[src/rtl/core_pkg.sv]
// Shared core definitions: branch funct3 encodings, resolver FSM states and
// the instruction alignment used for sequential PC advance.
package core_pkg;

    localparam logic [2:0] F3_BEQ  = 3'b000;
    localparam logic [2:0] F3_BNE  = 3'b001;
    localparam logic [2:0] F3_BLT  = 3'b100;
    localparam logic [2:0] F3_BGE  = 3'b101;
    localparam logic [2:0] F3_BLTU = 3'b110;
    localparam logic [2:0] F3_BGEU = 3'b111;

    typedef enum logic {
        RUN,
        FLUSH
    } state_t;

    localparam int INSTR_ALIGN = 4;

endpackage

[src/rtl/branch_unit_if.sv]
// Execute-stage <-> branch resolver bundle: ALU flags and operands in, fetch
// PC and pipeline-control pulses out. The slave side is the branch unit.
interface branch_unit_if #(
    parameter int WORDSIZE = 64
);

    logic                pc_enable;
    logic                branch_valid;
    logic                is_jal;
    logic                is_jalr;
    logic [2:0]          funct3;
    logic [WORDSIZE-1:0] ex_pc;
    logic [WORDSIZE-1:0] immediate;
    logic [WORDSIZE-1:0] alu_result;
    logic                flag_equal;
    logic                flag_not_equal;
    logic                flag_greater;
    logic                flag_less;
    logic                flag_u_equal;
    logic                flag_u_greater;
    logic                flag_u_less;

    logic [WORDSIZE-1:0] pc;
    logic [WORDSIZE-1:0] link_value;
    logic                redirect;
    logic                flush;
    logic                misaligned;

    modport master (
        output pc_enable, branch_valid, is_jal, is_jalr, funct3,
               ex_pc, immediate, alu_result,
               flag_equal, flag_not_equal, flag_greater, flag_less,
               flag_u_equal, flag_u_greater, flag_u_less,
        input  pc, link_value, redirect, flush, misaligned
    );

    modport slave (
        input  pc_enable, branch_valid, is_jal, is_jalr, funct3,
               ex_pc, immediate, alu_result,
               flag_equal, flag_not_equal, flag_greater, flag_less,
               flag_u_equal, flag_u_greater, flag_u_less,
        output pc, link_value, redirect, flush, misaligned
    );

endinterface

[src/rtl/branch_unit_condition.sv]
// Maps a branch funct3 and the ALU comparison flags to a taken/not-taken
// condition. Purely combinational; reserved encodings are never taken.
module branch_condition
    import core_pkg::*;
(
    input  logic [2:0] funct3_i,
    input  logic       flag_equal_i,
    input  logic       flag_not_equal_i,
    input  logic       flag_greater_i,
    input  logic       flag_less_i,
    input  logic       flag_u_equal_i,
    input  logic       flag_u_greater_i,
    input  logic       flag_u_less_i,
    output logic       condition_o
);

    // NOTE: default first so every path assigns condition_o and no latch is inferred.
    always_comb begin
        condition_o = 1'b0;
        case (funct3_i)
            F3_BEQ:  condition_o = flag_equal_i;
            F3_BNE:  condition_o = flag_not_equal_i;
            F3_BLT:  condition_o = flag_less_i;
            F3_BGE:  condition_o = flag_greater_i | flag_equal_i;
            F3_BLTU: condition_o = flag_u_less_i;
            F3_BGEU: condition_o = flag_u_greater_i | flag_u_equal_i;
            default: condition_o = 1'b0;
        endcase
    end

endmodule

[src/rtl/branch_unit.sv]
// Execute-stage control-transfer resolver: owns the fetch PC, decides redirects
// for branches/JAL/JALR and holds a counted flush after every redirect.
module branch_unit
    import core_pkg::*;
#(
    parameter int                  WORDSIZE     = 64,
    parameter logic [WORDSIZE-1:0] RESET_PC     = '0,
    parameter logic [WORDSIZE-1:0] TRAP_PC      = WORDSIZE'(64'h100),
    parameter int                  FLUSH_CYCLES = 2
) (
    input  logic          clk,
    input  logic          reset,
    branch_unit_if.slave  bus
);

    localparam logic [2:0]          FLUSH_LAST = 3'(FLUSH_CYCLES - 1);
    localparam logic [WORDSIZE-1:0] PC_STEP    = WORDSIZE'(INSTR_ALIGN);

    state_t              state_q;
    logic [2:0]          cnt_q;
    logic [WORDSIZE-1:0] pc_q;
    logic                redirect_q;
    logic                flush_q;
    logic                misaligned_q;

    logic                condition;
    logic                take_d;
    logic [WORDSIZE-1:0] target_d;
    logic                target_misaligned_d;

    branch_condition u_condition (
        .funct3_i         (bus.funct3),
        .flag_equal_i     (bus.flag_equal),
        .flag_not_equal_i (bus.flag_not_equal),
        .flag_greater_i   (bus.flag_greater),
        .flag_less_i      (bus.flag_less),
        .flag_u_equal_i   (bus.flag_u_equal),
        .flag_u_greater_i (bus.flag_u_greater),
        .flag_u_less_i    (bus.flag_u_less),
        .condition_o      (condition)
    );

    // JALR wins over JAL, which wins over a conditional branch.
    assign take_d = bus.pc_enable && (state_q == RUN) &&
                    (bus.is_jalr || bus.is_jal || (bus.branch_valid && condition));
    assign target_d = bus.is_jalr ? (bus.alu_result & ~WORDSIZE'(1))
                                  : (bus.ex_pc + bus.immediate);
    assign target_misaligned_d = (target_d[1:0] != 2'b00);

    // NOTE: sequential state uses non-blocking assignments so every register sees pre-edge values.
    always_ff @(posedge clk or posedge reset) begin
        if (reset) begin
            state_q      <= RUN;
            cnt_q        <= '0;
            pc_q         <= RESET_PC;
            redirect_q   <= 1'b0;
            flush_q      <= 1'b0;
            misaligned_q <= 1'b0;
        end else begin
            redirect_q   <= 1'b0;
            misaligned_q <= 1'b0;
            if (bus.pc_enable) begin
                case (state_q)
                    RUN: begin
                        if (take_d) begin
                            pc_q         <= target_misaligned_d ? TRAP_PC : target_d;
                            redirect_q   <= 1'b1;
                            misaligned_q <= target_misaligned_d;
                            flush_q      <= 1'b1;
                            cnt_q        <= FLUSH_LAST;
                            state_q      <= FLUSH;
                        end else begin
                            pc_q <= pc_q + PC_STEP;
                        end
                    end
                    FLUSH: begin
                        pc_q <= pc_q + PC_STEP;
                        if (cnt_q == 3'd0) begin
                            flush_q <= 1'b0;
                            state_q <= RUN;
                        end else begin
                            cnt_q <= cnt_q - 3'd1;
                        end
                    end
                    default: state_q <= RUN;
                endcase
            end
        end
    end

    assign bus.pc         = pc_q;
    assign bus.link_value = bus.ex_pc + PC_STEP;
    assign bus.redirect   = redirect_q;
    assign bus.flush      = flush_q;
    assign bus.misaligned = misaligned_q;

endmodule

[src/flat_wrapper.sv]
// flat-port wrapper written by rule: the top's interface ports become plain ports
module branch_unit_flat import core_pkg::*;
#(
    parameter int                  WORDSIZE     = 64,
    parameter logic [WORDSIZE-1:0] RESET_PC     = '0,
    parameter logic [WORDSIZE-1:0] TRAP_PC      = WORDSIZE'(64'h100),
    parameter int                  FLUSH_CYCLES = 2
)
  (clk, reset, bus_pc_enable, bus_branch_valid, bus_is_jal, bus_is_jalr, bus_funct3, bus_ex_pc, bus_immediate, bus_alu_result, bus_flag_equal, bus_flag_not_equal, bus_flag_greater, bus_flag_less, bus_flag_u_equal, bus_flag_u_greater, bus_flag_u_less, bus_pc, bus_link_value, bus_redirect, bus_flush, bus_misaligned);
  branch_unit_if #(.WORDSIZE(WORDSIZE)) bus_i ();
  input  logic clk;
  input  logic reset;
  input wire logic [$bits(bus_i.pc_enable)-1:0] bus_pc_enable;
  input wire logic [$bits(bus_i.branch_valid)-1:0] bus_branch_valid;
  input wire logic [$bits(bus_i.is_jal)-1:0] bus_is_jal;
  input wire logic [$bits(bus_i.is_jalr)-1:0] bus_is_jalr;
  input wire logic [$bits(bus_i.funct3)-1:0] bus_funct3;
  input wire logic [$bits(bus_i.ex_pc)-1:0] bus_ex_pc;
  input wire logic [$bits(bus_i.immediate)-1:0] bus_immediate;
  input wire logic [$bits(bus_i.alu_result)-1:0] bus_alu_result;
  input wire logic [$bits(bus_i.flag_equal)-1:0] bus_flag_equal;
  input wire logic [$bits(bus_i.flag_not_equal)-1:0] bus_flag_not_equal;
  input wire logic [$bits(bus_i.flag_greater)-1:0] bus_flag_greater;
  input wire logic [$bits(bus_i.flag_less)-1:0] bus_flag_less;
  input wire logic [$bits(bus_i.flag_u_equal)-1:0] bus_flag_u_equal;
  input wire logic [$bits(bus_i.flag_u_greater)-1:0] bus_flag_u_greater;
  input wire logic [$bits(bus_i.flag_u_less)-1:0] bus_flag_u_less;
  output wire logic [$bits(bus_i.pc)-1:0] bus_pc;
  output wire logic [$bits(bus_i.link_value)-1:0] bus_link_value;
  output wire logic [$bits(bus_i.redirect)-1:0] bus_redirect;
  output wire logic [$bits(bus_i.flush)-1:0] bus_flush;
  output wire logic [$bits(bus_i.misaligned)-1:0] bus_misaligned;
  assign bus_i.pc_enable = bus_pc_enable;
  assign bus_i.branch_valid = bus_branch_valid;
  assign bus_i.is_jal = bus_is_jal;
  assign bus_i.is_jalr = bus_is_jalr;
  assign bus_i.funct3 = bus_funct3;
  assign bus_i.ex_pc = bus_ex_pc;
  assign bus_i.immediate = bus_immediate;
  assign bus_i.alu_result = bus_alu_result;
  assign bus_i.flag_equal = bus_flag_equal;
  assign bus_i.flag_not_equal = bus_flag_not_equal;
  assign bus_i.flag_greater = bus_flag_greater;
  assign bus_i.flag_less = bus_flag_less;
  assign bus_i.flag_u_equal = bus_flag_u_equal;
  assign bus_i.flag_u_greater = bus_flag_u_greater;
  assign bus_i.flag_u_less = bus_flag_u_less;
  assign bus_pc = bus_i.pc;
  assign bus_link_value = bus_i.link_value;
  assign bus_redirect = bus_i.redirect;
  assign bus_flush = bus_i.flush;
  assign bus_misaligned = bus_i.misaligned;
  branch_unit #(.WORDSIZE(WORDSIZE), .RESET_PC(RESET_PC), .TRAP_PC(TRAP_PC), .FLUSH_CYCLES(FLUSH_CYCLES)) u_core (.clk(clk), .reset(reset), .bus(bus_i));
endmodule
[config.mk]
export PLATFORM = asap7
export DESIGN_NAME = branch_unit_flat
export DESIGN_NICKNAME = d
export VERILOG_FILES = /design/src/rtl/core_pkg.sv /design/src/rtl/branch_unit_if.sv /design/src/rtl/branch_unit_condition.sv /design/src/rtl/branch_unit.sv /design/src/flat_wrapper.sv
export SDC_FILE = /design/constraint.sdc
export NUM_CORES = 1
export LEC_CHECK = 0
export ABC_CLOCK_PERIOD_IN_PS = 640
export BUFFER_PORTS_ARGS = -buffer_cell BUFx2_ASAP7_75t_R
export CORE_UTILIZATION = 35
export CORNER = BC
export CTS_CLUSTER_SIZE = 30
export DETAILED_ROUTE_END_ITERATION = 12
export GPL_ROUTABILITY_DRIVEN = 0
export PLACE_DENSITY_LB_ADDON = 0.2
export SLEW_MARGIN = 5
export SYNTH_ARGS = -nofsm -noshare
export SYNTH_HDL_FRONTEND = slang
export SYNTH_SLANG_ARGS = --single-unit
[constraint.sdc]
# times in ps, capacitances in fF
create_clock -name clk -period 640 [get_ports clk]
set_input_delay 96 -clock clk [delete_from_list [all_inputs] [get_ports clk]]
set_output_delay 96 -clock clk [all_outputs]
set_load 0.5 [all_outputs]
[asap7_excerpts/config.mk]
# Some lines of asap7/config.mk
# A value set with ?= is a default, which the design's own settings replace.
export DONT_USE_CELLS          = *x1p*_ASAP7* *xp*_ASAP7*
export DONT_USE_CELLS          += SDF* ICG*
export MIN_ROUTING_LAYER       ?= M2
export MIN_CLK_ROUTING_LAYER   ?= M4
export MAX_ROUTING_LAYER       ?= M7
[asap7_excerpts/tech.lef]
# Some lines of asap7/lef/asap7_tech_1x_201209.lef
LAYER M2
  TYPE ROUTING ;
  DIRECTION HORIZONTAL ;
  WIDTH 0.018 ;
  PITCH 0.045 0.036 ;
END M2
LAYER M3
  TYPE ROUTING ;
  DIRECTION VERTICAL ;
  PITCH 0.036 ;
  WIDTH 0.018 ;
END M3
LAYER M4
  TYPE ROUTING ;
  DIRECTION HORIZONTAL ;
  PITCH 0.048 ;
  WIDTH 0.024 ;
END M4
LAYER M5
  TYPE ROUTING ;
  DIRECTION VERTICAL ;
  PITCH 0.048 ;
  WIDTH 0.024 ;
END M5
LAYER M6
  TYPE ROUTING ;
  DIRECTION HORIZONTAL ;
  PITCH 0.064 ;
  WIDTH 0.032 ;
END M6
LAYER M7
  TYPE ROUTING ;
  DIRECTION VERTICAL ;
  PITCH 0.064 ;
  WIDTH 0.032 ;
  TYPE ROUTING ;
  DIRECTION VERTICAL ;
END M7
# Some lines of asap7/lef/asap7sc7p5t_28_R_1x_220121a.lef
SITE asap7sc7p5t
  CLASS CORE ;
  SIZE 0.054 BY 0.270 ;
END asap7sc7p5t
[asap7_excerpts/setRC.tcl]
# Some lines of asap7/setRC.tcl
# Resistance in kohm and capacitance in fF, per um of wire. Final timing uses extracted values instead.
set_layer_rc -layer M2 -resistance 4.62311E-02 -capacitance 1.84542E-01
set_layer_rc -layer M3 -resistance 3.63251E-02 -capacitance 1.53955E-01
set_layer_rc -layer M4 -resistance 2.03083E-02 -capacitance 1.89434E-01
set_layer_rc -layer M5 -resistance 1.93005E-02 -capacitance 1.71593E-01
set_layer_rc -layer M6 -resistance 1.18619E-02 -capacitance 1.76146E-01
set_layer_rc -layer M7 -resistance 1.25311E-02 -capacitance 1.47030E-01
set_wire_rc -signal -resistance 3.23151E-02 -capacitance 1.73323E-01
set_wire_rc -clock -resistance 5.13971E-02 -capacitance 1.44549E-01
[asap7_excerpts/cells.lib]
/* Parts of the Liberty data used for synthesis and timing (excerpt, values as in the source). It
   holds, for a selection of cell families, the type with the most instances after synthesis (run
   1). Some cells of the worst setup path after layout (run 1) are included. Delay tables are given
   for some arcs of that path, cut to the rows and columns near its slews and loads. Where several
   tables fit an arc's edges, the slowest sets its delay; tables that set no delay on this path are
   left out. The other tables are samples, cut to their first index points. All files have the units
   and conditions of the first. Everything else is left out. */
/* asap7/lib/NLDM/asap7sc7p5t_AO_RVT_FF_nldm_211120.lib.gz */
library (asap7sc7p5t_AO_RVT_FF_nldm_211120) {
  delay_model : table_lookup;
  capacitive_load_unit (1,ff);
  leakage_power_unit : "1pW";
  time_unit : "1ps";
  voltage_unit : "1V";
  input_threshold_pct_fall : 50;
  input_threshold_pct_rise : 50;
  nom_temperature : 0;
  nom_voltage : 0.77;
  output_threshold_pct_fall : 50;
  output_threshold_pct_rise : 50;
  slew_lower_threshold_pct_fall : 10;
  slew_lower_threshold_pct_rise : 10;
  slew_upper_threshold_pct_fall : 90;
  slew_upper_threshold_pct_rise : 90;
  operating_conditions (PVT_0P77V_0C) {
    process : 1;
    temperature : 0;
    voltage : 0.77;
  }
  power_lut_template (power_template_7x7_x1) {
    variable_1 : input_transition_time;
    variable_2 : total_output_net_capacitance;
  }
  cell (AO21x1_ASAP7_75t_R) {
    area : 0.08748;
    leakage_power () {
      value : 82.0151;
    }
    pin (Y) {
      direction : output;
      function : "(A1 * A2) + (B)";
      internal_power () {
        related_pin : "B";
        when : "(!A1 * !A2)";
        rise_power (power_template_7x7_x1) {
          index_1 ("5, 10, 20");
          index_2 ("0.72, 1.44, 2.88");
          values ( \
            "0.124563, 0.130423, 0.135505", \
            "0.118582, 0.123404, 0.128664", \
            "0.11508, 0.119451, 0.125006" \
          );
        }
      }
    }
    pin (A1) {
      direction : input;
      capacitance : 0.620008;
    }
    pin (A2) {
      direction : input;
      capacitance : 0.634173;
    }
    pin (B) {
      direction : input;
      capacitance : 0.634463;
    }
  }
}
/* asap7/lib/NLDM/asap7sc7p5t_INVBUF_RVT_FF_nldm_220122.lib.gz */
library (asap7sc7p5t_INVBUF_RVT_FF_nldm_211120) {
  lu_table_template (delay_template_7x7_x1) {
    variable_1 : input_net_transition;
    variable_2 : total_output_net_capacitance;
  }
  cell (BUFx2_ASAP7_75t_R) {
    area : 0.0729;
    leakage_power () {
      value : 86.9786;
    }
    pin (Y) {
      direction : output;
      function : "A";
      timing () {
        related_pin : "A";
        timing_sense : positive_unate;
        timing_type : combinational;
        cell_rise (delay_template_7x7_x1) {
          index_1 ("5, 10");
          index_2 ("2.88, 5.76, 11.52, 23.04");
          values ( \
            "15.1458, 19.2469, 27.0069, 42.2618", \
            "16.6819, 20.7855, 28.5441, 43.7948" \
          );
        }
        cell_fall (delay_template_7x7_x1) {
          index_1 ("5, 10");
          index_2 ("1.44, 2.88");
          values ( \
            "13.3951, 15.6055", \
            "15.033, 17.2451" \
          );
        }
      }
    }
    pin (A) {
      direction : input;
      capacitance : 0.577042;
    }
  }
  cell (INVx1_ASAP7_75t_R) {
    area : 0.04374;
    leakage_power () {
      value : 32.6162;
    }
    pin (Y) {
      direction : output;
      function : "!A";
    }
    pin (A) {
      direction : input;
      capacitance : 0.683716;
    }
  }
}
/* asap7/lib/NLDM/asap7sc7p5t_SIMPLE_RVT_FF_nldm_211120.lib.gz */
library (asap7sc7p5t_SIMPLE_RVT_FF_nldm_250407) {
  lu_table_template (delay_template_7x7) {
    variable_1 : input_net_transition;
    variable_2 : total_output_net_capacitance;
  }
  power_lut_template (power_template_7x7) {
    variable_1 : input_transition_time;
    variable_2 : total_output_net_capacitance;
  }
  cell (AND2x2_ASAP7_75t_R) {
    area : 0.08748;
    cell_leakage_power : 91.3895;
    leakage_power () {
      value : 91.3895;
    }
    pin (Y) {
      direction : output;
      function : "(A * B)";
      timing () {
        related_pin : "B";
        timing_sense : positive_unate;
        timing_type : combinational;
        cell_rise (delay_template_7x7) {
          index_1 ("20, 40");
          index_2 ("1.44, 2.88");
          values ( \
            "18.674, 21.1732", \
            "22.2, 24.7497" \
          );
        }
      }
    }
    pin (A) {
      direction : input;
      capacitance : 0.565527;
    }
    pin (B) {
      direction : input;
      capacitance : 0.577011;
    }
  }
  cell (AND3x1_ASAP7_75t_R) {
    area : 0.08748;
    pin (Y) {
      direction : output;
      function : "(A * B * C)";
      timing () {
        related_pin : "C";
        timing_sense : positive_unate;
        timing_type : combinational;
        cell_rise (delay_template_7x7) {
          index_1 ("10, 20, 40, 80");
          index_2 ("1.44, 2.88, 5.76");
          values ( \
            "20.4043, 24.8589, 32.8505", \
            "21.6116, 26.0782, 34.0846", \
            "23.4116, 27.9541, 36.0842", \
            "26.1564, 30.7353, 38.9204" \
          );
        }
      }
    }
    pin (A) {
      direction : input;
      capacitance : 0.653322;
    }
    pin (B) {
      direction : input;
      capacitance : 0.612447;
    }
    pin (C) {
      direction : input;
      capacitance : 0.645417;
    }
  }
  cell (AND5x1_ASAP7_75t_R) {
    area : 0.11664;
    pin (Y) {
      direction : output;
      function : "(A * B * C * D * E)";
      timing () {
        related_pin : "B";
        timing_sense : positive_unate;
        timing_type : combinational;
        cell_rise (delay_template_7x7) {
          index_1 ("20, 40");
          index_2 ("5.76, 11.52");
          values ( \
            "43.4719, 59.4063", \
            "47.1312, 63.1326" \
          );
        }
      }
      timing () {
        related_pin : "E";
        timing_sense : positive_unate;
        timing_type : combinational;
        cell_rise (delay_template_7x7) {
          index_1 ("5, 10, 20, 40, 80");
          index_2 ("5.76, 11.52");
          values ( \
            "43.2578, 59.1709", \
            "43.8972, 59.8088", \
            "44.9093, 60.8201", \
            "46.409, 62.3741", \
            "48.3382, 64.4848" \
          );
        }
      }
    }
    pin (A) {
      direction : input;
      capacitance : 0.565781;
    }
    pin (B) {
      direction : input;
      capacitance : 0.521039;
    }
    pin (C) {
      direction : input;
      capacitance : 0.519626;
    }
    pin (D) {
      direction : input;
      capacitance : 0.519304;
    }
    pin (E) {
      direction : input;
      capacitance : 0.560405;
    }
  }
  cell (XNOR2x2_ASAP7_75t_R) {
    area : 0.16038;
    pin (Y) {
      direction : output;
      function : "(A * B) + (!A * !B)";
      timing () {
        related_pin : "B";
        timing_sense : negative_unate;
        timing_type : combinational;
        when : "!A";
        cell_fall (delay_template_7x7) {
          index_1 ("10, 20, 40");
          index_2 ("1.44, 2.88");
          values ( \
            "25.7601, 28.3497", \
            "27.6704, 30.2613", \
            "30.3133, 32.8804" \
          );
        }
      }
    }
    pin (A) {
      direction : input;
      capacitance : 1.08224;
    }
    pin (B) {
      direction : input;
      capacitance : 1.01434;
    }
  }
  cell (XOR2x2_ASAP7_75t_R) {
    area : 0.16038;
    cell_leakage_power : 157.72;
    leakage_power () {
      value : 157.72;
    }
    pin (Y) {
      direction : output;
      function : "(A * !B) + (!A * B)";
      internal_power () {
        related_pin : "B";
        rise_power (power_template_7x7) {
          index_1 ("5, 10");
          index_2 ("1.44, 2.88");
          values ( \
            "1.3127, 1.32641", \
            "1.30027, 1.31675" \
          );
        }
      }
    }
    pin (A) {
      direction : input;
      capacitance : 0.995826;
    }
    pin (B) {
      direction : input;
      capacitance : 1.08174;
    }
  }
}
; ---- Yosys cells after proc, flatten, opt, wreduce, memory -nomap -nowiden
; Index checks and enable logic that the tools add are counted.
[word_totals]
regBits = 71
in_bits = 208
out_inout_bits = 131
wordCells = 50
[classes]
addsub = 4
n_eq_ne = 8
n_mux = 19
bitwise_logic = 3
reduce_logical = 10
[ops]
columns = operator, n
row1 = two-way mux 64 bit, 3
row2 = "adder 64 x 3 -> 64 bit, second input constant", 2
row3 = case mux 64 bit (2 select lines), 1
row4 = adder 64 bit, 1
row5 = "equality test 3 bit, second input constant", 4
row6 = two-way mux 1 bit, 9
row7 = zero test 3 bit, 2
row8 = two-way mux 3 bit, 2
row9 = case mux 1 bit (6 select lines), 1
row10 = case mux 3 bit (2 select lines), 1
row11 = AND reduction 3 bit, 2
row12 = "!= test 2 bit, second input constant", 2
row13 = case mux 1 bit (2 select lines), 2
row14 = "equality test 3 x 1 -> 1 bit, second input constant", 1
row15 = logical AND 1 bit, 3
row16 = "subtractor 3 x 1 -> 3 bit, second input constant", 1
row17 = logical OR 1 bit, 2
row18 = "!= test 2 x 1 -> 1 bit, second input constant", 1
row19 = OR 1 bit, 2
row20 = nonzero test 2 bit, 1
row21 = NOT 1 bit, 1

; ---- Depth between registers and ports, before layout
; Gate-level depths: netlist (run 1).
[logic_depth]
ltp_word = 8
mapped_depth = 14
ltp_nobuf = 13

; ---- By module
; Synthesis (run 1) repeated with hierarchy kept, for this count alone.
[hier_totals]
hier_cells = 1488
area_unflattened_um2 = 173.910
[by_module_without_submodules]
columns = mod, instances, cells_each, area_each_um2, seq_area_each_um2
row1 = branch_unit, 1, 1476, 172.817, 26.157
row2 = branch_condition, 1, 12, 1.094, 0.000

; ---- Worst setup path before layout (run 1)
; OpenSTA, ideal clock, no wires.
[synth_timing]
path_type = input -> output
startpoint = input bus_ex_pc[2]
endpoint = output bus_link_value[61]
t_arrival_ps = 419.1
t_required_ps = 544.0
path_slack_ps = 124.9
cell_stages = 11
n_path_buf = 1
path_cell_list = BUFx2 > AND5x1 > AND5x1 > AND3x1 > AND3x1 > AND4x1 > AND2x2 > AND5x1 > AND4x1 > AND5x1 > XNOR2x2
[synth_between]
elab_chain_len = 1
[synth_rtl]
columns = element, line
row1 = from (decl), flat_wrapper.sv:18  ; input wire logic [$bits(bus_i.ex_pc)-1:0] bus_ex_pc;
row2 = adder 64 x 3 -> 64 bit, branch_unit.sv:92  ; assign bus.link_value = bus.ex_pc + PC_STEP;
row3 = to (decl), flat_wrapper.sv:29  ; output wire logic [$bits(bus_i.link_value)-1:0] bus_link_value;
; No other way between the ends.

; ---- Final worst setup path (run 1)
; Ends and elaborated chain as after synthesis.

; ---- Cells and area after synthesis (run 1), for the excerpt's cell types
[synth_cells_by_type]
columns = cell, n, total_area_um2
row1 = AO21x1, 224, 19.596
row2 = AND2x2, 208, 18.196
row3 = XOR2x2, 137, 21.972
row4 = INVx1, 98, 4.287
row5 = AND3x1, 78, 6.823
row6 = BUFx2, 75, 5.468
row7 = XNOR2x2, 47, 7.538
row8 = AND5x1, 17, 1.983
row9 = types not in the excerpt (37), 598, 84.739
row10 = total, 1482, 170.601

; ---- Slew, load and delay along the final worst setup path (run 1)
; Extracted parasitics: loads include the wires, and delays are computed at the effective capacitance, not at the whole load.
[layout_path_start]
path_type = input -> output
port_arrival_ps = 96.0
[layout_path_arcs]
columns = cell, pins, edge_in_out, wire_delay_in_ps, in_slew_ps, load_cap_fF, arc_delay_ps, out_arrival_ps
row1 = BUFx2, A->Y, rise->rise, 0.0, 0.1, 7.95, 20.1, 116.1
row2 = AND5x1, B->Y, rise->rise, 1.5, 28.2, 4.43, 40.6, 158.3
row3 = AND5x1, E->Y, rise->rise, 1.5, 35.0, 6.29, 47.1, 206.9
row4 = AND3x1, C->Y, rise->rise, 1.0, 45.6, 2.67, 27.6, 235.5
row5 = AND3x1, C->Y, rise->rise, 0.3, 21.2, 4.71, 30.7, 266.5
row6 = AND4x1, D->Y, rise->rise, 1.3, 34.0, 2.93, 32.1, 299.8
row7 = AND2x2, B->Y, rise->rise, 0.1, 23.9, 2.46, 21.1, 321.0
row8 = AND5x1, E->Y, rise->rise, 0.1, 11.8, 4.38, 39.9, 361.0
row9 = AND4x1, C->Y, rise->rise, 1.1, 34.3, 2.34, 30.9, 393.0
row10 = AND5x1, E->Y, rise->rise, 0.2, 20.6, 1.16, 32.2, 425.5
row11 = XNOR2x2, B->Y, rise->fall, 0.1, 14.6, 0.71, 25.3, 450.9
row12 = BUFx2, A->Y, fall->fall, 0.0, 6.7, 0.73, 12.8, 463.7
[layout_capture]
t_arrival_ps = 463.8
t_required_ps = 544.0
path_slack_ps = 80.2

==> results of run 1 <==
==> Yosys cell counts, drive strengths merged, types with 2 or more instances <==
library cell	number	area (um^2)
AO211	2	0.467
OR2	33	3.00
AND2	208	18.2
DFFASRHQN	69	26.2
AO21	225	19.7
OAI21	39	4.55
AND3	78	6.82
OA22	4	0.583
OR5	4	0.467
AO32	14	1.63
OR3	43	3.98
AND5	18	2.27
AO22	6	0.787
OR4	18	1.90
XNOR2	47	7.54
AOI221	2	0.408
NAND3	4	0.642
AOI22	3	0.437
AOI21	30	3.50
XOR2	137	22.0
OA21	67	6.84
AND4	30	3.08
AOI211	4	0.700
AO31	4	0.933
MAJ	36	4.72
NOR2	36	3.21
OAI22	3	0.437
INV	98	4.29
NAND2	64	5.60
AO221	28	4.08
OA211	45	5.25
BUF	79	6.05
==> routing by layer <==
layer / routed length [um] / track usage [%]
M7: 0 / 0
M2: 2260 / 26.4
M5: 310 / 4.15
M4: 480 / 3.38
M6: 0 / 0
M3: 2140 / 18.0
==> worst paths after layout <==
kind | from | to | slack, ps | cells past startpoint
setup / recovery | bus_ex_pc[2] | bus_link_value[61] | 80 | 12
hold / removal | u_core.bus.flush | u_core.bus.flush | 39 | 1
setup reg to reg | u_core.bus.pc[2] | u_core.bus.pc[63] | 212 | 10
hold reg to reg | u_core.bus.flush | u_core.bus.flush | 39 | 1
max in group asynchronous | reset | u_core.bus.pc[3] | 481 | 2
min in group asynchronous | reset | u_core.bus.pc[33] | 93 | 2
==> per-stage QoR <==
stage          setup slack, ps  instances  util (%)
6_report                  80.2       1990      41.5
2_1_floorplan              125       1551         -
3_3_place_gp              83.8       1974      40.9
4_1_cts                   82.5       1990      41.5
3_5_place_dp              83.0       1974      40.9
5_1_grt                   72.9       1990      41.5
==> cell families (layout without fill, tap and decap cells) <==
kind of cell / Yosys count / in the layout / share of synthesized area (%)
DFF: 69 / 69 / 15.3
AOI/OAI and AO/OA: 478 / 478 / 29.7
buffers and inverters: 177 / 454 / 6.06
other: 2 / 71 / 0.0513
and+or+nand+nor: 536 / 536 / 28.8
adders and majority gates: 36 / 36 / 2.77
xor gates and xnor gates: 184 / 184 / 17.3
==> final cells by class <==
type | instances | area [um^2]
Clock inverter | 2 | 0.160
Inverter | 98 | 4.32
Clock buffer | 14 | 2.41
Tap cell | 162 | 4.72
Timing Repair Buffer | 340 | 24.9
Fill cell | 2697 | 282
Sequential cell | 69 | 26.2
Tie cell | 71 | 3.11
Multi-Input combinational cell | 1234 | 134
==> state kept, by name (all words and copies together) (netlist names) <==
register               cells
u_core.cnt_q               3
u_core.bus.pc             62
u_core.bus.redirect        1
u_core.state_q             1
u_core.bus.misaligned      1
u_core.bus.flush           1
==> power breakdown <==
| part | leakage, nW | switching, mW | internal [mW] |
|---|---|---|---|
| clock network | 2.21 | 0.0652 | 0.0983 |
| logic | 121 | 0.319 | 0.376 |
| registers | 7.68 | 0.0866 | 0.248 |
| total | 131 | 0.470 | 0.722 |
==> metrics.md, run 1 <==
| Metric | Value |
|---|---|
| Async SR Flop Fraction | `100%` |
| Final hold vios | `0` |
| Die extent in x | `24.1 um` |
| Post-CTS Hold Buffers | `0` |
| DRC Markers | `0` |
| Type of the setup path with the least slack | `input port to output pin` |
| Clock-pin slew reported for the worst setup and hold paths after clock tree synthesis | `11 ps` |
| Number of buffers inserted by post-CTS setup repair | `0` |
| Height of the chip | `24.1 um` |
| Maximum number of pins on one net before global-route repair | `76` |
| Max transition margin | `16.0%` |
| Global-route congestion overflow total | `0` |
| RSZ-0062 raised after global routing | `false` |
| # nets final | `2031` |
| First-pass GRT wire length | `7730 um` |
| Floorplan die area | `580 um^2` |
| Number of buffers inserted during clock tree synthesis | `9` |
| Reported leakage power | `131 nW` |
| Count of instances resized after the clock tree is built | `0` |
| Routed wire length | `5200 um` |
| Core outline area | `around 480 um^2` |
| Power density cells | `5970 mW/mm^2` |
| Synthesis-stage register bit count | `69` |
| Antenna viol nets, final | `0` |
| Number of vias after detailed routing | `15200` |
| Worst path arrival time | `464 ps` |
| Required arrival time at the worst endpoint | `between 500 and 600 ps` |
| Starting density of the core | `between 30% and 40%` |
| Average cell area after synthesis | `0.115 um^2` |
| Fraction of final layout cells sized beyond drive strength 1 | `52.4%` |
| Hold Slack | `slightly below 40 ps` |
| Most common cell after layout, fill and taps aside | `BUFx2` |
| CTS tree | `done` |
| Number of cells produced by synthesis | `roughly 1500` |
| Critical-path cell with the highest stage delay | `AND5x1` |
| Later-pin clock latency in the skew report | `43 ps` |
| Placement row count | `81` |
| Setup violations, final | `0` |
| Max-cap violation count | `0` |
| Number of clock sinks | `69` |
| Highest clock rate | `1790 MHz` |
| Area of the mapped netlist | `171 um^2` |
| Min Clock Period, post-route | `560 ps` |
| Top Ports | `339` |
| Transition time at the pin with the least slew margin | `269 ps` |
| Kind of start point of the critical path | `input port` |
| Largest delay share family, worst path | `simple AND/OR/NAND/NOR gates` |
| Summed area of non-filler cells in the final layout | `200 um^2` |
| Clock root buffer | `BUFx8` |
| Via/cell ratio | `7.66` |
| Bufs on Longest Clock Path | `2` |
| Highest net fanout along the worst path | `9` |
| Total count of max-transition violations in the final report | `0` |
| Area Overhead vs Synth | `17.1%` |
| Bufs and invs on worst path | `2` |
| Nature of the critical path endpoint | `output pin` |
| Total number of H-tree levels | `3` |
| Total iterations of the first detailed-routing run | `4` |
| Post-synthesis sequential area ratio | `15.3%` |
| Antenna cell count | `0` |
| Drt initial violations | `377` |
| Yosys warnings | `1` |
| Per-cell routed wire length | `about 2.6 um` |
| Outcome | `complete, no violations` |
| HPWL after DPL | `4320 um` |
| Number of distinct standard cells referenced by the synthesized netlist | `45` |
| Overall global routing resource usage | `10.5%` |
| Total negative setup slack | `0 ps` |
| # port buffers | `335` |
| Most frequent CP cell | `AND5x1` |
| IR Drop Worst-Case VDD | `3940 uV` |
| Most used flip-flop cell after synthesis | `DFFASRHQNx1` |
| Post-Place Cell Area | `roughly 200 um^2` |
| Commonest cells after routing, fill and taps aside | `336 x BUFx2, 224 x AO21x1, 208 x AND2x2, 137 x XOR2x2, 96 x INVx1` |
| Worst Clk Skew | `2.61 ps` |
| Total power consumption of the routed design | `1.19 mW` |
| Cell-by-cell trace of the critical path | `BUFx2, AND5x1, AND5x1, AND3x1, AND3x1, AND4x1, AND2x2, AND5x1, AND4x1, AND5x1, XNOR2x2, BUFx2` |
| Via count of the first global-routing pass | `between 10000 and 15000` |
| Share of the clock period used by the worst path after layout | `87.5%` |
| Classification of the worst-slack hold path | `flip-flop to flip-flop` |
| Highest cell delay on the worst timing path | `47 ps` |
Note: power is estimated with default switching activity, not from simulation.
==> run 2: changes to the inputs <==
--- a/config.mk
+++ b/config.mk
@@ -16,4 +16,6 @@
 export SLEW_MARGIN = 5
 export SYNTH_ARGS = -nofsm -noshare
 export SYNTH_HDL_FRONTEND = slang
+export SYNTH_HIERARCHICAL = 1
+export SYNTH_MINIMUM_KEEP_SIZE = 0
 export SYNTH_SLANG_ARGS = --single-unit
==> run 2 against run 1 <==
  * Synthesized cell count rose by 0.40%
  * Via count rose by 3.3%
  * Global-route usage fell by 0.10 points
  * Core utilization fell by 0.24 points
  * Register-to-register slack improved by 38 ps
  * Clock power barely moved
  * Fmax rose by 3.3%
  * Sequential power rose by 6.6%
  * Clock skew fell by 0.30 ps
  * Largest power group unchanged
==> metrics.md, run 2 <==
| Metric | Value |
|---|---|
| # nets final | `2035 (+0.20%)` |
| Combinational family with the most area after synthesis | `compound AO/OA/AOI/OAI gates` |
| Share of the clock period used by the worst path after layout | `84.7% (-2.8 points)` |
| Core outline area | `493 um^2 (+2.2%)` |
| Classification of the worst-slack hold path | `flip-flop to flip-flop` |
| CTS tree | `done` |
| Starting density of the core | `35.3% (-0.10 points)` |
| Yosys warnings | `34 (+33)` |
| Worst Clk Skew | `2.31 ps (-0.298 ps)` |
| Clock root buffer | `BUFx8` |
| Total count of max-transition violations in the final report | `0 (unchanged)` |
| Reported leakage power | `131 nW (+0.36%)` |
| Dominant cell type by area after synthesis | `DFFASRHQNx1` |
| Highest cell delay on the worst timing path | `39 ps (-8 ps)` |
| Average cell area after synthesis | `0.117 um^2 (+1.5%)` |
| Max transition margin | `12.8% (-3.3 points)` |
| Final hold vios | `0 (unchanged)` |
| # port buffers | `335 (unchanged)` |
| Compound-gate portion of the synthesized area | `30.3% (+0.61 points)` |
| Depth of the critical timing path with buffers and inverters included | `12 (unchanged)` |
| Bufs and invs on worst path | `2 (unchanged)` |
| RSZ-0062 raised after global routing | `false` |
| Post-CTS Hold Buffers | `0 (unchanged)` |
| DRC Markers | `0 (unchanged)` |
| Cell depth of the worst flop-to-flop path | `10 (unchanged)` |
| Critical-path cell with the highest stage delay | `AND5x2` |
| Die extent in x | `24.3 um (+0.88%)` |
| Highest routed layer | `M5` |
| Global-route congestion overflow total | `0 (unchanged)` |
| Most frequent CP cell | `AND3x1` |
| Most common cell in the synthesized netlist | `AO21x1` |
| Antenna cell count | `0 (unchanged)` |
| Total iterations of the first detailed-routing run | `4 (unchanged)` |
| Bufs on Longest Clock Path | `2 (unchanged)` |
| Via/cell ratio | `7.89 (+3.0%)` |
| HPWL after DPL | `4390 um (+1.6%)` |
| Number of cells produced by synthesis | `1488 (+0.40%)` |
| Max-cap violation count | `0 (unchanged)` |
| Later-pin clock latency in the skew report | `41 ps (about the same)` |
| Number of placed cells counting well taps | `1980 (+0.30%)` |
| Number of standard cells in the layout, taps in and fillers out | `1996 (+0.30%)` |
| Highest net fanout along the worst path | `12 (+3)` |
| Summed area of non-filler cells in the final layout | `203 um^2 (+1.6%)` |
| Sum of routed wire segments on M2 | `2240 um (-1.1%)` |
| Area of the mapped netlist | `174 um^2 (+1.9%)` |
| Area Overhead vs Synth | `16.7%` |
| Biggest area contributors in the synthesized netlist | `DFFASRHQNx1 15%, XOR2x2 13%, AO21x1 10%` |
| Maximum number of pins on one net before global-route repair | `70 (-7.9%)` |
| Highest clock rate | `1850 MHz (+3.3%)` |
| Post-Place Cell Area | `200 um^2 (+1.6%)` |
| Antenna viol nets, final | `0 (unchanged)` |
| Transition time at the pin with the least slew margin | `279 ps (+10.4 ps)` |
| Required arrival time at the worst endpoint | `544 ps (about the same)` |
| First-pass GRT wire length | `7780 um (+0.63%)` |
| Commonest cells after routing, fill and taps aside | `336 x BUFx2, 201 x AO21x1, 179 x AND2x2, 137 x XOR2x2, 95 x INVx1` |
| Number of distinct standard cells referenced by the synthesized netlist | `50 (+11%)` |
| Total power consumption of the routed design | `1.23 mW (+3.5%)` |
| Synthesis-stage register bit count | `69 (unchanged)` |
| Adder-cell share of the synthesized area | `3.17% (+0.40 points)` |
| Number of buffers inserted by post-CTS setup repair | `0 (unchanged)` |
| Clock-pin slew reported for the worst setup and hold paths after clock tree synthesis | `11 ps (about the same)` |
| Post-synthesis sequential area ratio | `15.0% (-0.29 points)` |
| Basic-gate share of the synthesized area counting and, or, nand and nor cells | `28.4% (-0.38 points)` |
| Count of instances resized after the clock tree is built | `0 (unchanged)` |
| Cell-by-cell trace of the critical path | `BUFx2, AND5x2, AND3x2, AND5x2, AND5x1, AND3x1, AND3x1, AND4x1, AND3x1, AND5x1, XOR2x2, BUFx2` |
| Power density cells | `6080 mW/mm^2 (+1.8%)` |
| XOR/XNOR Fraction of Synth Area | `17.0% (-0.33 points)` |
| M4 wire length | `500 um (+4.2%)` |
| Number of clock sinks | `69 (unchanged)` |
| Fraction of synthesized cell area taken by the top area cell type | `15.0% (-0.29 points)` |
| Number of buffers inserted during clock tree synthesis | `9 (unchanged)` |
| Outcome | `complete, no violations` |
| Hold Slack | `39.0 ps (+0.423 ps)` |
| Setup violations, final | `0 (unchanged)` |
| Most common cell after layout, fill and taps aside | `BUFx2` |
| Hold path cells | `1 (unchanged)` |
| Drt initial violations | `390 (+3.4%)` |
| IR Drop Worst-Case VDD | `2070 uV (-47%)` |
| Number of vias after detailed routing | `15700 (+3.3%)` |
| Height of the chip | `24.3 um (+0.88%)` |
| Floorplan die area | `590 um^2 (+1.8%)` |
| Total number of H-tree levels | `3 (unchanged)` |
| Routed wire length | `5230 um (+0.73%)` |
| Worst path arrival time | `446 ps (-18 ps)` |
| Commonest cells post-synth | `201 x AO21x1, 179 x AND2x2, 137 x XOR2x2` |
| Overall global routing resource usage | `10.4% (-0.10 points)` |
| Most used flip-flop cell after synthesis | `DFFASRHQNx1` |
| Async SR Flop Fraction | `100% (unchanged)` |
| Fraction of final layout cells sized beyond drive strength 1 | `51.8% (-0.61 points)` |
| Total negative setup slack | `0 ps (unchanged)` |
| Via count of the first global-routing pass | `14500 (+3.8%)` |
| Top Ports | `339 (unchanged)` |
| Per-cell routed wire length | `2.62 um (+0.43%)` |
| Number of flip-flops under the largest register name | `62 (unchanged)` |
| Routed wire length on M3 | `2180 um (+1.8%)` |
| Type of the setup path with the least slack | `input port to output pin` |
| Kind of start point of the critical path | `input port` |
| Largest delay share family, worst path | `simple AND/OR/NAND/NOR gates` |
| Placement row count | `82 (+1.2%)` |
| Min Clock Period, post-route | `542 ps (-17.9 ps)` |
| Nature of the critical path endpoint | `output pin` |
[run 2: cell types whose count changed in the layout (fill, tap and decap cells not counted), moves of 5 or more]
cell | previous run | this run
MAJx2 | 36 | 42
AND2x2 | 208 | 179
NAND2x1 | 64 | 54
OR3x1 | 36 | 23
AND3x1 | 78 | 87
AO21x1 | 224 | 201
OA211x2 | 45 | 54
AND4x1 | 29 | 61
AO221x1 | 28 | 37
OR5x1 | 4 | 9
[run 2: final timing paths]
| check | from | endpoint | slack (ps) |
|---|---|---|---|
| max | bus_ex_pc[2] | bus_link_value[58] | 98 |
| min | u_core/bus.flush | u_core/bus.flush | 39 |
| max reg2reg | u_core/bus.pc[5] | u_core/bus.pc[59] | 250 |
| min reg2reg | u_core/bus.flush | u_core/bus.flush | 39 |
| max in group asynchronous | reset | u_core/bus.pc[50] | 472 |
| min in group asynchronous | reset | u_core/bus.pc[17] | 93 |
[run 2: cell type report]
class | count | area, um^2
Clock buffer | 14 | 2.46
Timing Repair Buffer | 341 | 24.9
Multi-Input combinational cell | 1238 | 137
Inverter | 97 | 4.27
Tap cell | 164 | 4.78
Sequential cell | 69 | 26.2
Tie cell | 71 | 3.11
Clock inverter | 2 | 0.146
Fill cell | 2780 | 290
[run 2: through the flow]
stage               util [%]  worst slack (ps)
global route            41.2              89.4
CTS                     41.2              98.1
detailed placement      40.7              99.0
floorplan                  -               149
global placement        40.7              99.6
finish                  41.2              98.1
[run 2: per-layer routing]
layer	up-vias	track usage (%)
M7	-	0
M4	230	3.49
M6	0	0
M5	0	3.84
M2	8597	25.9
M3	919	18.1
M1	5993	-
[run 2: kinds of logic after synthesis]
family,after synthesis
xor gates and xnor gates,184
adders and majority gates,42
buffers and inverters,179
AOI/OAI and AO/OA,482
other,2
and+or+nand+nor,530
DFF,69
[run 2: power by group]
group,internal [mW],switching [mW]
Sequential,0.264,0.0930
Clock,0.102,0.0627
Combinational,0.386,0.327
Total,0.751,0.483
==> run 3: changes to the inputs <==
--- a/config.mk
+++ b/config.mk
@@ -5,7 +5,8 @@
 export SDC_FILE = /design/constraint.sdc
 export NUM_CORES = 1
 export LEC_CHECK = 0
-export ABC_CLOCK_PERIOD_IN_PS = 640
+export ABC_AREA = 1
+export ABC_CLOCK_PERIOD_IN_PS = 470
 export BUFFER_PORTS_ARGS = -buffer_cell BUFx2_ASAP7_75t_R
 export CORE_UTILIZATION = 35
 export CORNER = BC
==> constraint.sdc (replaced) <==
# times in ps, capacitances in fF
create_clock -name clk -period 470 [get_ports clk]
set_input_delay 70.5 -clock clk [delete_from_list [all_inputs] [get_ports clk]]
set_output_delay 70.5 -clock clk [all_outputs]
set_load 0.5 [all_outputs]
==> run 3 against run 2 <==
  * Global-route usage increased by 0.60 points
  * Sequential power increased by 20%
  * First-iteration DRC count decreased by 23%
  * Final cell count increased by 30%
  * Core utilization decreased by 1.2 points
  * Combinational power increased by 64%
  * Sequential share of layout area decreased by 2.6 points
  * Critical path type unchanged
  * Power increased by 46%
  * Via count increased by 21%
  * Non-clock buffer count increased by 3
==> metrics.md, run 3 <==
| Metric | Value |
|---|---|
| Outcome | `complete, no violations` |
| Total number of H-tree levels | `3 (unchanged)` |
| Placement row count | `93 (+13%)` |
| Commonest cells post-synth | `267 x AOI21x1, 248 x NAND2x1, 235 x NOR2x1` |
| Number of fillers in the final layout | `3559 (+28%)` |
| Area Overhead vs Synth | `12.9%` |
| RSZ-0062 raised after global routing | `false` |
| Number of buffers inserted during clock tree synthesis | `9 (unchanged)` |
| Number of distinct standard cells referenced by the synthesized netlist | `42 (-16%)` |
| Most used flip-flop cell after synthesis | `DFFASRHQNx1` |
| Height of the chip | `27.4 um (+13%)` |
| Clock root buffer | `BUFx8` |
| Floorplan die area | `749 um^2 (+27%)` |
| IR Drop Worst-Case VDD | `3200 uV (+54%)` |
| Drt initial violations | `302 (-23%)` |
| Via count of the first global-routing pass | `17500 (+21%)` |
| Async SR Flop Fraction | `100% (unchanged)` |
| Highest cell delay on the worst timing path | `27 ps (-12 ps)` |
| Core outline area | `636 um^2 (+29%)` |
| Worst path arrival time | `310 ps (-136 ps)` |
| Starting density of the core | `35.4% (+0.14 points)` |
| Number of standard cells in the layout, taps in and fillers out | `2587 (+30%)` |
| Kind of start point of the critical path | `input port` |
| Area of the mapped netlist | `225 um^2 (+30%)` |
| Average cell area after synthesis | `0.111 um^2 (-4.7%)` |
| Dominant cell type by area after synthesis | `AOI21x1` |
| Overall global routing resource usage | `11.0% (+0.60 points)` |
| Number of flip-flops under the largest register name | `62 (unchanged)` |
| Critical-path cell with the highest stage delay | `XOR2x2` |
| Yosys warnings | `34 (unchanged)` |
| Most common cell after layout, fill and taps aside | `BUFx2` |
| Highest net fanout along the worst path | `6 (-6)` |
| Biggest area contributors in the synthesized netlist | `AOI21x1 14%, OAI21x1 12%, DFFASRHQNx1 12%` |
| Fraction of final layout cells sized beyond drive strength 1 | `32.5% (-19 points)` |
| M2 Track Usage GR | `26.2% (+0.30 points)` |
| Total iterations of the first detailed-routing run | `5 (+1)` |
| Global Route M4 Usage | `2.99% (-0.50 points)` |
| Later-pin clock latency in the skew report | `43 ps (+2 ps)` |
| Clock-pin slew reported for the worst setup and hold paths after clock tree synthesis | `12 ps (about the same)` |
| Number of cells produced by synthesis | `2023 (+36%)` |
| Die extent in x | `27.4 um (+13%)` |
| Per-cell routed wire length | `2.71 um (+3.5%)` |
| Total negative setup slack | `0 ps (unchanged)` |
| Reported leakage power | `149 nW (+13%)` |
| Number of buffers inserted by post-CTS setup repair | `0 (unchanged)` |
| Required arrival time at the worst endpoint | `400 ps (-145 ps)` |
| Most common cell in the synthesized netlist | `AOI21x1` |
| Number of placed cells counting well taps | `2571 (+30%)` |
| Max transition margin | `12.2% (-0.55 points)` |
| Global-route congestion overflow total | `0 (unchanged)` |
| Via/cell ratio | `7.35 (-6.8%)` |
| Top Ports | `339 (unchanged)` |
| Transition time at the pin with the least slew margin | `281 ps (+1.76 ps)` |
| Post-synthesis sequential area ratio | `11.6% (-3.4 points)` |
| Number of vias after detailed routing | `19000 (+21%)` |
| Fraction of synthesized cell area taken by the top area cell type | `13.8% (-1.2 points)` |
| CTS tree | `done` |
| First-pass GRT wire length | `10300 um (+32%)` |
| Highest clock rate | `~2600 MHz` |
| Total count of max-transition violations in the final report | `0 (unchanged)` |
| Cell-by-cell trace of the critical path | `BUFx2, NAND2x2, NOR2x2, NAND2x2, NOR3x2, NAND3x2, NOR3x2, NAND3x2, NOR3x1, XOR2x2, BUFx2` |
| Setup violations, final | `0 (unchanged)` |
| Worst Clk Skew | `3.57 ps (+1.26 ps)` |
| Highest-utilization routing layer at the global route stage | `M2` |
| Max-cap violation count | `0 (unchanged)` |
| Min Clock Period, post-route | `380 ps` |
| Antenna viol nets, final | `0 (unchanged)` |
| HPWL after DPL | `6210 um (+41%)` |
| Final hold vios | `0 (unchanged)` |
| M3 Resource Use GR | `21.3% (+3.1 points)` |
| Count of instances resized after the clock tree is built | `0 (unchanged)` |
| Synthesis-stage register bit count | `69 (unchanged)` |
| Post-CTS Hold Buffers | `0 (unchanged)` |
| Nature of the critical path endpoint | `output pin` |
| Share of the clock period used by the worst path after layout | `80.9%` |
| Antenna cell count | `0 (unchanged)` |
| # nets final | `2557 (+26%)` |
| Maximum number of pins on one net before global-route repair | `101 (+44%)` |
| Number of clock sinks | `69 (unchanged)` |
| Commonest cells after routing, fill and taps aside | `335 x BUFx2, 267 x AOI21x1, 248 x NAND2x1, 234 x NOR2x1, 228 x OAI21x1` |
| # port buffers | `335 (unchanged)` |
| Routed wire length | `7020 um (+34%)` |
| Bufs on Longest Clock Path | `2 (unchanged)` |
| Power density cells | `7090 mW/mm^2 (+17%)` |
| Classification of the worst-slack hold path | `flip-flop to flip-flop` |
| Type of the setup path with the least slack | `input port to output pin` |
| DRC Markers | `0 (unchanged)` |
run 3: kinds of logic after synthesis:
logic type | Yosys count | share of synthesized area (%)
AND/OR/NAND/NOR | 821 | 35.3
other | 2 | 0.0388
buffers and inverters | 312 | 7.96
flip-flops | 69 | 11.6
XOR/XNOR | 176 | 12.5
AO/OA/AOI/OAI | 643 | 32.5
run 3: cell type report:
cell class | instances | area, um^2 | share of cell area, %
clock buffer | 11 | 1.98 | 0.779
clock inverter | 5 | 0.394 | 0.155
inverter | 214 | 9.48 | 3.72
multi-input combinational | 1640 | 181 | 71.2
sequential | 69 | 26.2 | 10.3
tap | 233 | 6.79 | 2.67
tie | 71 | 3.11 | 1.22
timing repair buffer | 344 | 25.3 | 9.93
run 3: where the power goes:
group	internal [mW]	leakage, nW	switching [mW]	total [mW]
clock	0.116	2.03	0.0928	0.209
combinational	0.506	138	0.663	1.17
sequential	0.320	8.32	0.107	0.427
total	0.942	149	0.863	1.80
run 3: critical path: cells and delay by family:
kind	cells	cell delay, ps
xor+xnor	1	27
simple gates	8	169
buf+inv	2	31
run 3: path summary, 6_finish.rpt:
check	end	slack, ps	start	cells past startpoint
worst min register to register	u_core/bus.flush	39	u_core/bus.flush	1
max in group asynchronous	u_core/cnt_q[2]	330	reset	2
worst max-delay path	bus_link_value[54]	90	bus_ex_pc[3]	11
worst max register to register	u_core/bus.pc[39]	192	u_core/bus.pc[3]	10
min in group asynchronous	u_core/bus.pc[56]	77	reset	2
worst min-delay path	u_core/bus.flush	39	u_core/bus.flush	1
run 3: layer usage:
metal,part of all wire (%),routed length [um]
M2,41,2860
M3,46,3250
M4,8.3,581
M5,4.6,321
M6,0.057,4
M7,0.071,5
run 3: per-stage QoR:
stage                     worst slack (ps)  power [mW]  hold WS, ps  util [%]  instance area [um^2]
after detailed placement              91.5        1.60         38.7      39.6                   252
after floorplan                        140        1.32         37.1         -                   228
after global routing                  78.7        1.87         39.8      40.0                   254
after global placement                93.6        1.59         38.9      39.6                   252
final                                 89.6        1.80         38.7      40.0                   254
after CTS                             90.9        1.81         39.0      40.0                   254
